$ cat config.mk
export PLATFORM = ihp-sg13g2
export DESIGN_NAME = vga_rx_decoder
export DESIGN_NICKNAME = d
export VERILOG_FILES = /design/src/rtl/vga_rx_decoder.sv
export SDC_FILE = /design/constraint.sdc
export NUM_CORES = 1
export LEC_CHECK = 0
export CAP_MARGIN = 0
export CORE_MARGIN = 24
export CORE_UTILIZATION = 45
export CTS_CLUSTER_DIAMETER = 40
export DETAILED_ROUTE_END_ITERATION = 10
export DONT_BUFFER_PORTS = 1
export PLACE_DENSITY = 0.65
export SLEW_MARGIN = 20
export SYNTH_ARGS = -nofsm -noshare
export SYNTH_HDL_FRONTEND = slang
export SYNTH_SLANG_ARGS = --single-unit
$ cat constraint.sdc
create_clock -name vga_clk -period 4 [get_ports vga_clk]
set_clock_uncertainty 0.2 [all_clocks]
set_input_delay 0.4 -clock vga_clk [delete_from_list [all_inputs] [get_ports vga_clk]]
set_output_delay 0.4 -clock vga_clk [all_outputs]
set_load 0.01 [all_outputs]
$ cat src/rtl/vga_rx_decoder.sv
// Receive-side VGA decoder: rebuilds pixel coordinates and colour from hs/vs,
// verifies line/frame timing and produces a rotating-XOR checksum per locked frame.
module vga_rx_decoder #(
  parameter int H_ACTIVE = 640,
  parameter int H_BACK   = 48,
  parameter int H_TOTAL  = 800,
  parameter int V_ACTIVE = 480,
  parameter int V_BACK   = 33,
  parameter int V_TOTAL  = 525
) (
  input  logic        vga_clk,
  input  logic        clrn,
  input  logic        hs,
  input  logic        vs,
  input  logic [3:0]  r,
  input  logic [3:0]  g,
  input  logic [3:0]  b,
  output logic        pix_valid,
  output logic [9:0]  pix_x,
  output logic [9:0]  pix_y,
  output logic [11:0] pix_rgb,
  output logic        frame_done,
  output logic [15:0] frame_chk,
  output logic        locked,
  output logic        sync_error
);

  localparam logic [9:0]  HB = 10'(H_BACK);
  localparam logic [9:0]  HL = 10'(H_BACK + H_ACTIVE - 1);
  localparam logic [9:0]  VB = 10'(V_BACK);
  localparam logic [9:0]  VL = 10'(V_BACK + V_ACTIVE - 1);
  localparam logic [10:0] HT = 11'(H_TOTAL);
  localparam logic [9:0]  VT = 10'(V_TOTAL);

  typedef enum logic [2:0] {SEARCH, SYNC, BACK, ACTIVE, FRONT} state_t;

  state_t      r_state;
  logic        r_hs_q, r_hs_p, r_vs_q, r_vs_p;
  logic [11:0] r_rgb_q;
  logic [9:0]  r_hcnt, r_vline, r_vlen;
  logic [10:0] r_hlen;
  logic        r_vpend, r_done_pend;
  logic [15:0] r_chk;

  logic        w_hs_rise, w_hs_fall, w_vs_rise, w_vs_fall;
  logic [9:0]  w_hcnt, w_vline, w_vlen;
  logic [10:0] w_hlen;
  logic        w_vpend_in, w_vpend, w_err, w_vis, w_last;
  logic [15:0] w_chk;

  always_ff @(posedge vga_clk or negedge clrn) begin
    if (!clrn) begin
      r_hs_q  <= 1'b0;
      r_hs_p  <= 1'b0;
      r_vs_q  <= 1'b0;
      r_vs_p  <= 1'b0;
      r_rgb_q <= 12'h000;
    end else begin
      r_hs_q  <= hs;
      r_hs_p  <= r_hs_q;
      r_vs_q  <= vs;
      r_vs_p  <= r_vs_q;
      r_rgb_q <= {r, g, b};
    end
  end

  assign w_hs_rise = r_hs_q & ~r_hs_p;
  assign w_hs_fall = ~r_hs_q & r_hs_p;
  assign w_vs_rise = r_vs_q & ~r_vs_p;
  assign w_vs_fall = ~r_vs_q & r_vs_p;

  // w_* counter values describe the sample currently held in r_rgb_q, so the
  // visibility decision and the output register line up with the pixel data.
  always_comb begin
    w_hcnt = (r_hcnt == 10'h3FF) ? r_hcnt : r_hcnt + 10'd1;
    if (w_hs_rise) w_hcnt = 10'd0;
    w_vpend_in = r_vpend | w_vs_rise;
    w_vline    = r_vline;
    if (w_hs_rise) begin
      if (w_vpend_in)              w_vline = 10'd0;
      else if (r_vline != 10'h3FF) w_vline = r_vline + 10'd1;
    end
    w_vpend = w_vpend_in & ~w_hs_rise;
    w_hlen  = (r_hlen == 11'h7FF) ? r_hlen : r_hlen + 11'd1;
    w_vlen  = (w_hs_fall && r_vlen != 10'h3FF) ? r_vlen + 10'd1 : r_vlen;
    w_err   = (r_state != SEARCH) &&
              ((w_hs_fall && w_hlen != HT) || (w_vs_fall && w_vlen != VT));
    w_vis   = (r_state == ACTIVE) && (w_hcnt >= HB) && (w_hcnt <= HL) &&
              (w_vline >= VB) && (w_vline <= VL);
    w_last  = w_vis && (w_hcnt == HL) && (w_vline == VL);
    w_chk   = {r_chk[14:0], r_chk[15]} ^ {4'h0, r_rgb_q};
  end

  always_ff @(posedge vga_clk or negedge clrn) begin
    if (!clrn) begin
      r_state     <= SEARCH;
      r_hcnt      <= 10'd0;
      r_vline     <= 10'd0;
      r_vlen      <= 10'd0;
      r_hlen      <= 11'd0;
      r_vpend     <= 1'b0;
      r_done_pend <= 1'b0;
      r_chk       <= 16'h0000;
      pix_valid   <= 1'b0;
      pix_x       <= 10'd0;
      pix_y       <= 10'd0;
      pix_rgb     <= 12'h000;
      frame_done  <= 1'b0;
      frame_chk   <= 16'h0000;
      locked      <= 1'b0;
      sync_error  <= 1'b0;
    end else begin
      r_hcnt     <= w_hcnt;
      r_vline    <= w_vline;
      r_vpend    <= w_vpend;
      r_hlen     <= w_hs_fall ? 11'd0 : w_hlen;
      r_vlen     <= w_vs_fall ? 10'd0 : w_vlen;
      sync_error <= w_err;

      pix_valid <= w_vis & locked;
      pix_x     <= (w_vis & locked) ? w_hcnt - HB : 10'd0;
      pix_y     <= (w_vis & locked) ? w_vline - VB : 10'd0;
      pix_rgb   <= (w_vis & locked) ? r_rgb_q : 12'h000;

      // frame_done trails the final pix_valid by one cycle; r_chk is stable then
      r_done_pend <= w_last & locked & ~w_err;
      frame_done  <= r_done_pend & ~w_err;
      if (r_done_pend && !w_err) frame_chk <= r_chk;

      if (w_err) begin
        r_state <= SEARCH;
        locked  <= 1'b0;
        r_chk   <= 16'h0000;
      end else begin
        case (r_state)
          SEARCH: if (w_vs_fall) r_state <= SYNC;
          SYNC: if (w_vs_rise) begin
            r_state <= BACK;
            r_chk   <= 16'h0000;
          end
          BACK: begin
            if (w_vs_fall) begin
              r_state <= SYNC;
              locked  <= 1'b0;
            end else if (!w_vpend && w_vline == VB) r_state <= ACTIVE;
          end
          ACTIVE: begin
            if (w_vis) r_chk <= w_chk;
            if (w_last) r_state <= FRONT;
            else if (w_vs_fall) begin
              r_state <= SYNC;
              locked  <= 1'b0;
            end
          end
          FRONT: if (w_vs_fall) begin
            r_state <= SYNC;
            locked  <= 1'b1;
          end
          default: r_state <= SEARCH;
        endcase
      end
    end
  end

endmodule

==> impl_metrics.toml, run 1 <==
[clocking]
cts_buffer_depth = 3
cts_sinks = 129
clockRootBuffer = "buf_8"
cts_made_buffers = 49
cts_htree_levels = 5
cts_tree = "built"
clock_latency_ps = 380
path_clk_slew_ps = 20
postCtsSetupBuffers = 0

[finish]
syn_to_final_growth_pct = 14.03
final_cell_area_um2 = 12390
fin_nets = 672
fill_cells = 1216
multi_input_area_um2 = 3881
ff_latch_area_um2 = 6320
antenna_cells = 0
stdcell_count = 655
drive_gt1_share_pct = 9.160

[synth]
avgSynthCellArea_um2 = 18.02
synth_nets = 619
ys_types = 37
seq_area_frac_synth_pct = 58.17
ys_ff_latch = 129
syn-cell-area_um2 = 10860
netlist_instances = 603
yosys_warnings = 1
synth-main-ff-cell = "dfrbpq_1"

[floorplan]
io_pins = 68
core_area_um2 = 23440
row_count = 40
initial_core_util_pct = 46.35
taps = 0
die_h_um = 203.4
die_x_um = 203.4
dieArea_um2 = 41360

[worst_setup_path]
cp.arrival_ps = 2630
reg2regPathDepth = 11
cp.required_ps = 4050
rrSetupSlack_ps = 1410
cp-end-kind = "flop"
cp-start-kind = "flop"
path_class = "flop to flop"
critPathMaxFanout = 8

[sta]
slew_headroom_pct = 83.55
drv_slew = 0
max_freq_mhz = 386.7
fin_tns_setup_ps = 0
drv_fanout = 1
tightest_slew_ps = 412.5
rsz0062_at_grt = "no"
finalCriticalPeriod_ps = 2586
worst_slack_ps = 1414
finalHoldViolations = 19
setup_violations = 0
period_share_pct = 64.65
holdWs_ps = -37.36

[pwr]
seqPwrFrac_pct = 50.5
p_sw_mw = 0.6114
ir_worst_vdd_uv = 4114
cellPowerDensity_nw_per_um2 = 298.5
power_frac_clock_pct = 44.5
power.leakage_nw = 784.5
p_sw_share_pct = 16.53
p_int_mw = 3.086
power_frac_comb_pct = 5.1

[placement]
dpl-instance-area_um2 = 10600
port_buffers = 0
dp_hpwl_mm = 12.48
dp.cells = 587
dp_slack_ps = 1433
place.gp.congestion = 0.5021

[global_routing]
grt_first_pass_wirelength_mm = 28.32
grt_max_degree = 114
gr-usage-all-layers_pct = 5.865
antenna_found_initial = 0
overflow = 0
grt_pass1_vias = 4433

[run_status]
outcome = "complete, but fails checks"
violations = "hold timing, fanout limit"

[routing]
drc = 0
wire_per_inst_um = 27.36
drt_iter0_markers = 238
ant_nets = 0
wl_mm = 17.92
detail_route.first_pass.iterations = 4
avgViaCountPerCell = 6.696
vias = 4386

[flow_run]
cap_viol_max_count = 0

[min_path]
hold_class = "input pin to async pin"
power by group through the flow:
stage	Combinational (mW)	Clock [mW]	Sequential, mW
floorplan	0.179	0	1.86
finish	0.188	1.64	1.87
detailed placement	0.173	0	1.88
CTS	0.185	1.66	1.87
global placement	0.167	0	1.88
global route	0.211	1.73	1.87
final cells by class:
cell class                 count  area share, %
clock buffer                  49          12.14
multi-input combinational    393          31.33
tie                            1        0.05858
timing repair buffer          41          3.574
inverter                      41          1.845
clock inverter                 1        0.04394
sequential                   129          51.01
path summary, 6_finish.rpt:
check | from | end
setup / recovery | r_hs_q | pix_rgb[2]
hold / removal | clrn | r_chk[4]
setup reg to reg | r_hs_q | pix_rgb[2]
hold reg to reg | r_rgb_q[7] | pix_rgb[7]
max in group asynchronous | clrn | pix_valid
min in group vga_clk | r_rgb_q[7] | pix_rgb[7]
placed cells by master, fill, tap and decap left out, types with 14 or more instances in the layout:
master	instances
a21oi_1	43
a221oi_1	14
and2_1	32
buf_1	25
buf_16	16
buf_8	33
dfrbpq_1	129
dlygate4sd3_1	16
inv_1	41
nand2_1	66
nor2_1	42
o21ai_1	47
xor2_1	19
kinds of logic after synthesis:
family | synth area share [%]
AOI/OAI and AO/OA | 11.79
xor gates and xnor gates | 4.275
buffers and inverters | 6.046
DFF | 58.17
muxes | 0.6680
other | 0.06680
and+or+nand+nor | 18.99
registers in the layout, summed over array words and instances, names as in the netlist, 3 cells and up:
signal     flops
frame_chk     16
r_rgb_q       12
pix_y          9
pix_rgb       12
r_vline       10
r_hcnt        10
r_vlen        10
r_chk         16
r_state        3
r_hlen        11
pix_x         10
critical path, cell delays in order (launching register included):
cell and delay, ps:
dfrbpq_1 260, nor2b_2 240, and3_1 190, a21oi_2 90, a221oi_1 250, nand4_1 350, a21o_1 200, or2_1 160
inv_4 40, buf_1 150, buf_1 210, and2_1 130
synthesized netlist by cell type, types with 2 or more instances:
library cell | n | area (µm²)
a21o_1 | 12 | 152.4
a21oi_1 | 43 | 390.1
a21oi_2 | 3 | 43.55
a221oi_1 | 14 | 203.2
a22oi_1 | 6 | 65.09
and2_1 | 32 | 290.3
and3_1 | 5 | 63.50
and4_1 | 6 | 87.09
buf_1 | 22 | 159.7
buf_2 | 6 | 54.43
buf_4 | 5 | 72.58
buf_8 | 6 | 141.5
dfrbpq_1 | 129 | 6320
inv_1 | 40 | 217.7
mux2_1 | 4 | 72.58
nand2_1 | 66 | 479.0
nand2b_1 | 13 | 117.9
nand3_1 | 11 | 99.79
nand3b_1 | 2 | 25.40
nand4_1 | 13 | 141.5
nor2_1 | 42 | 304.8
nor2b_1 | 8 | 72.58
nor3_1 | 10 | 90.72
nor4_1 | 9 | 97.98
nor4_2 | 2 | 43.55
o21ai_1 | 47 | 426.4
or2_1 | 5 | 45.36
or3_1 | 3 | 38.10
xnor2_1 | 13 | 188.7
xor2_1 | 19 | 275.8
what timing repair did:
item	CTS	global route
resized for setup	0	0
hold endpoints to repair	31	4
hold buffers	15	1
metrics by stage:
| stage | hold WS (ps) | utilization (%) | power, mW |
|---|---|---|---|
| after global placement | 71.77 | 45.23 | 2.044 |
| final | -37.36 | 52.85 | 3.699 |
| after CTS | 1.570 | 52.72 | 3.713 |
| after global routing | 41.00 | 52.85 | 3.811 |
| after detailed placement | 69.60 | 45.23 | 2.051 |
| after floorplan | 11.82 | - | 2.036 |
metal layers:
metal | global-route usage (%) | wire (µm) | up-vias
Metal4 | 0.04230 | 599 | 0
Metal5 | 0 | 0 | -
Metal1 | - | - | 2245
Metal2 | 14.33 | 9184 | 2013
Metal3 | 9.590 | 8134 | 128
(Power assumes the default switching activity.)
==> run 2, diff against run 1 <==
--- a/config.mk
+++ b/config.mk
@@ -5,6 +5,7 @@
 export SDC_FILE = /design/constraint.sdc
 export NUM_CORES = 1
 export LEC_CHECK = 0
+export ABC_AREA = 1
 export CAP_MARGIN = 0
 export CORE_MARGIN = 24
 export CORE_UTILIZATION = 45
==> constraint.sdc (replaced) <==
create_clock -name vga_clk -period 2.5 [get_ports vga_clk]
set_clock_uncertainty 0.2 [all_clocks]
set_input_delay 0.25 -clock vga_clk [delete_from_list [all_inputs] [get_ports vga_clk]]
set_output_delay 0.25 -clock vga_clk [all_outputs]
set_load 0.01 [all_outputs]
==> run 2 against run 1 <==
- the flow finishes with violations (fanout limit)
- via count is 4.8% lower
- register-to-register slack got worse by 1300 ps
- flip-flop and latch count unchanged
- die area decreased by 2.0%
- clock power is 62% higher
- sequential power is 60% higher
- largest power group unchanged
==> impl_metrics.toml, run 2 <==
[floorplan]
dieArea_um2 = 40520
taps = 0
row_count = 39
core_area_um2 = 22570
io_pins = 68
die_x_um = 201.3
die_h_um = 201.3
initial_core_util_pct = 46.85

[synth]
yosysTopAreaCell = "dfrbpq_1"
avgSynthCellArea_um2 = 17.63
syn-cell-area_um2 = 10580
synth-main-ff-cell = "dfrbpq_1"
synth_nets = 616
netlist_instances = 600
ys_ff_latch = 129
yosysMostFrequentCell = "dfrbpq_1"
synth_area_leaders = "dfrbpq_1, nand2_1, xnor2_1"
yosys.area.top_type_share_pct = 59.75
seq_area_frac_synth_pct = 59.75
post_synth_most_frequent_cells = "dfrbpq_1, nand2_1, inv_1"
ys_types = 30
yosys_warnings = 1

[placement]
place.gp.congestion = 0.4953
dp.cells = 612
dp_hpwl_mm = 12.00
dp_slack_ps = -38.11
port_buffers = 0
dpl-instance-area_um2 = 10620

[global_routing]
antenna_found_initial = 0
overflow = 0
gr-usage-metal3_pct = 9.298
gr-usage-all-layers_pct = 5.878
grtUsagemetal4_pct = 0
grt_pass1_vias = 4163
use_metal2_pct = 14.81
busiest_layer = "Metal2"
grt_max_degree = 130
grt_first_pass_wirelength_mm = 27.12

[sta]
period_share_pct = 93.81
finalCriticalPeriod_ps = 2345
tightest_slew_ps = 726.3
setup_violations = 0
worst_slack_ps = 154.8
slew_headroom_pct = 71.03
drv_fanout = 3
finalHoldViolations = 0
max_freq_mhz = 426.4
drv_slew = 0

[finish]
final_cell_area_um2 = 12800
fin_nets = 729
syn_to_final_growth_pct = 21.00
reg.largest.list = "frame_chk x16, r_chk x16"
stdcell_count = 712
final_cell_mix = "dfrbpq_1, nand2_1, inv_1"
final_common_cell = "dfrbpq_1"
drive_gt1_share_pct = 19.10
antenna_cells = 0

[flow_run]
cap_viol_max_count = 0

[worst_setup_path]
cp_slowest_cell = "dfrbpq_2"
setup.worst_path.start = "r_vline[0]"
critPathMaxFanout = 8
reg2reg_from = "r_vline[0]"
cp_common_cell = "nand2_2"
path_class = "flop to flop"
slowest_delay_ps = 210
cp-end-kind = "flop"
cp.arrival_ps = 2400
cp.required_ps = 2550
path_cells = "nand2_2, nor3_2, nand3_1, nor3_2, nand3_1, buf_4, nand2_1, nand2_1, o21ai_1, nor2_2, nand2_2, inv_1, nand3_1, nand3_1, buf_2, nand2b_2, nand2_2, buf_8, nand2_2, nand2_2"
rrSetupSlack_ps = 150
cp-start-kind = "flop"

[routing]
drc = 0
wire_per_inst_um = 25.29
detail_route.first_pass.iterations = 7
ant_nets = 0
drt_iter0_markers = 212
vias = 4174
avgViaCountPerCell = 5.862
wl_mm = 18.00

[clocking]
cts_made_buffers = 49
cts_buffer_depth = 3
clockRootBuffer = "buf_8"
cts_sinks = 129
clock_latency_ps = 380
cts_htree_levels = 5
cts_tree = "built"
path_clk_slew_ps = 20

[min_path]
hold_class = "flop to flop"
min-delay-start = "r_vs_q"

[run_status]
violations = "fanout limit"
outcome = "complete, but fails checks"

[pwr]
power.leakage_nw = 711.2
ir_worst_vdd_uv = 9575
cellPowerDensity_nw_per_um2 = 481.0
-- run 2: report_power, final --
part / switching (mW) / total, mW / internal [mW]
logic: 0.288 / 0.501 / 0.213
clock network: 0.756 / 2.65 / 1.89
registers: 0.0524 / 3.00 / 2.95
total: 1.10 / 6.16 / 5.06
-- run 2: kinds of logic (layout without fill, tap and decap cells) --
| family | after synthesis | in the layout | synth area share (%) |
|---|---|---|---|
| other | 1 | 1 | 0.06862 |
| xor gates and xnor gates | 34 | 34 | 4.666 |
| and+or+nand+nor | 293 | 293 | 23.93 |
| DFF | 129 | 129 | 59.75 |
| muxes | 12 | 12 | 2.059 |
| AOI/OAI and AO/OA | 50 | 50 | 4.424 |
| buffers and inverters | 81 | 193 | 5.095 |
-- run 2: routing by layer --
layer	wire, µm	vias to the layer above
Metal1	-	2238
Metal2	9937	1866
Metal3	7685	70
Metal5	0	-
Metal4	380	0
-- run 2: worst paths after layout --
kind,endpoint,cells after the start
max in group asynchronous,r_hlen[8],2
setup / recovery,r_chk[8],20
hold reg to reg,r_vs_p,0
min in group asynchronous,r_hcnt[1],1
hold / removal,r_vs_p,0
setup reg to reg,r_chk[8],20
-- run 2: critical path, delay by kind of cell, from the launching register on --
| family | cells | cell delay (ps) |
|---|---|---|
| buf+inv | 4 | 400 |
| compound gates | 1 | 90 |
| simple gates | 15 | 1330 |
| flops | 1 | 210 |
-- run 2: repair_timing --
action	in CTS	in global routing
hold endpoints to repair	143	106
hold buffers	14	2
setup buffers	3	31
resized for setup	2	30
pin swaps	3	17
setup endpoints to repair	31	67
-- run 2: area by class of cell --
class                           count  area (µm²)
Clock inverter                      1       5.443
Clock buffer                       49        1504
Tie cell                            1       7.258
Multi-Input combinational cell    389        3765
Timing Repair Buffer               80       834.6
Inverter                           63       353.8
Fill cell                        1154        9776
Sequential cell                   129        6327
-- run 2: per-stage QoR --
stage          hold WS [ps]  util (%)  power, mW  TNS [ps]
2_1_floorplan        -6.983         -      3.349         0
3_3_place_gp          24.98     47.04      3.409         0
3_5_place_dp          31.26     47.04      3.423    -305.0
4_1_cts              -176.7     54.85      6.097         0
5_1_grt               15.75     56.69      6.344    -232.5
6_report              25.53     56.69      6.156         0
==> run 3, diff against run 2 <==
--- a/config.mk
+++ b/config.mk
@@ -7,6 +7,7 @@
 export LEC_CHECK = 0
 export ABC_AREA = 1
 export CAP_MARGIN = 0
+export CORE_ASPECT_RATIO = 1.25
 export CORE_MARGIN = 24
 export CORE_UTILIZATION = 45
 export CTS_CLUSTER_DIAMETER = 40
==> run 3 against run 2 <==
- the flow still finishes with violations (fanout limit)
- non-clock buffer count is 2 lower
- fmax is 1.5% higher
- clock-buffer cell count unchanged
- first-iteration DRC count increased by 6.6%
- global-route usage hardly changed
- total power decreased by 0.45%
- flip-flop and latch count did not move
==> impl_metrics.toml, run 3 (synthesis results as in run 2) <==
[run_status]
outcome = "complete, but fails checks"
violations = "fanout limit"

[clocking]
cts_tree = "built"
cts_buffer_depth = 3
cts_sinks = 129
cts_made_buffers = 49
clock_latency_ps = 370
clockRootBuffer = "buf_8"
path_clk_slew_ps = 20
cts_htree_levels = 5

[floorplan]
die_x_um = 185.1
dieArea_um2 = 40620
die_h_um = 219.4
io_pins = 68
initial_core_util_pct = 46.48
row_count = 44
taps = 0
core_area_um2 = 22750

[worst_setup_path]
reg2regPathDepth = 16
cp.required_ps = 2530
path_class = "flop to flop"
cp_slowest_cell = "dfrbpq_1"
critPathMaxFanout = 8
cp_num_buf_inv = 3
regToRegEndpoint = "pix_y[2]"
path_cells = "nand3_1, nor2b_2, nand4_1, nor2_2, nand3_1, buf_4, o21ai_1, nand2_1, nand3_1, nor3_1, nor2_2, nand3_1, nor2_2, inv_4, buf_4, a21oi_1"
reg2reg_from = "r_hcnt[0]"
cp-start-kind = "flop"
cp.arrival_ps = 2340
slowest_delay_ps = 210
rrSetupSlack_ps = 190
cp_common_cell = "nand3_1"
cp-end-kind = "flop"
path_delay_family = "simple AND/OR/NAND/NOR gates"

[finish]
antenna_cells = 0
fin_nets = 727
final_cell_area_um2 = 12770
drive_gt1_share_pct = 19.44
final_util_pct = 56.11
final_cell_mix = "dfrbpq_1, nand2_1, inv_1"
reg.largest.list = "frame_chk x16, r_chk x16"
syn_to_final_growth_pct = 20.71
final_common_cell = "dfrbpq_1"
stdcell_count = 710

[min_path]
min_path_cells = 0
min-delay-start = "r_hs_q"
hold_end = "r_hs_p"
hold_class = "flop to flop"

[pwr]
ir_worst_vdd_uv = 6754
total_power_mw = 6.128
cellPowerDensity_nw_per_um2 = 480.0
power.leakage_nw = 721.2

[routing]
wl_mm = 17.73
ant_nets = 0
detail_route.first_pass.iterations = 4
vias = 4200
drt_iter0_markers = 226
wire_per_inst_um = 24.97
avgViaCountPerCell = 5.915
drc = 0

[global_routing]
grt_max_degree = 130
grt_first_pass_wirelength_mm = 27.40
antenna_found_initial = 0
grt_pass1_vias = 4220
gr-usage-all-layers_pct = 5.859
overflow = 0

[flow_run]
cap_viol_max_count = 0

[placement]
dp.cells = 611
port_buffers = 0
place.gp.congestion = 0.5174
dp_hpwl_mm = 11.90
dpl-instance-area_um2 = 10610

[sta]
period_share_pct = 92.45
tightest_slew_ps = 808.9
finalCriticalPeriod_ps = 2311
drv_fanout = 3
slew_headroom_pct = 67.74
setup_violations = 0
finalHoldViolations = 0
drv_slew = 0
max_freq_mhz = 432.7
-- run 3: how the worst max path moves through the flow --
stage,start,to,slack [ps],cells after the start
6_report,r_hcnt[0],pix_y[2],190,16
5_1_grt,r_vline[1],pix_y[6],-20,18
4_1_cts,r_vline[1],r_chk[3],20,19
3_5_place_dp,r_hcnt[0],pix_y[2],-30,15
3_3_place_gp,r_hcnt[0],pix_y[2],60,15
2_1_floorplan,r_vline[0],r_chk[10],380,20
-- run 3: stage by stage --
stage | TNS [ps] | worst slack, ps | hold WS, ps
final | 0 | 188.7 | 14.21
after global routing | -146.5 | -18.17 | 26.86
after CTS | 0 | 16.58 | -162.1
after detailed placement | -35.46 | -26.15 | 11.05
after global placement | 0 | 61.68 | 7.131
after floorplan | 0 | 375.7 | -6.983
-- run 3: power by group --
group          switching (mW)  internal (mW)
Combinational           0.294          0.207
Clock                   0.730           1.89
Sequential             0.0531           2.95
-- run 3: routing by layer --
metal / vias to the layer above / wire (µm) / global-route usage, %
Metal1: 2243 / - / -
Metal2: 1889 / 9937 / 14.92
Metal3: 68 / 7514 / 9.095
Metal4: 0 / 276 / 0
Metal5: - / 0 / 0
-- run 3: repair_timing --
action                                  CTS  global route
setup buffers                             1            32
hold buffers                             14             2
endpoints found under the setup margin   28            64
endpoints found under the hold margin   143           105
pin swaps                                 1            17
gates resized for setup                   2            28
-- run 3: worst reg2reg max path, stage delays in order, from the launching register on --
cell      delay [ps]
dfrbpq_1         210
nand3_1          160
nor2b_2          100
nand4_1          180
nor2_2           130
nand3_1          110
buf_4            110
o21ai_1          100
nand2_1          110
nand3_1           90
nor3_1            60
nor2_2            90
nand3_1          150
nor2_2           120
inv_4             60
buf_4            100
a21oi_1          110
-- run 3: layout make-up --
class	instances	area (µm²)
clock buffer	49	1504
clock inverter	1	5.443
multi-input combinational	389	3752
inverter	63	353.8
sequential	129	6323
timing repair buffer	78	820.1
tie	1	7.258
fill	1180	9986
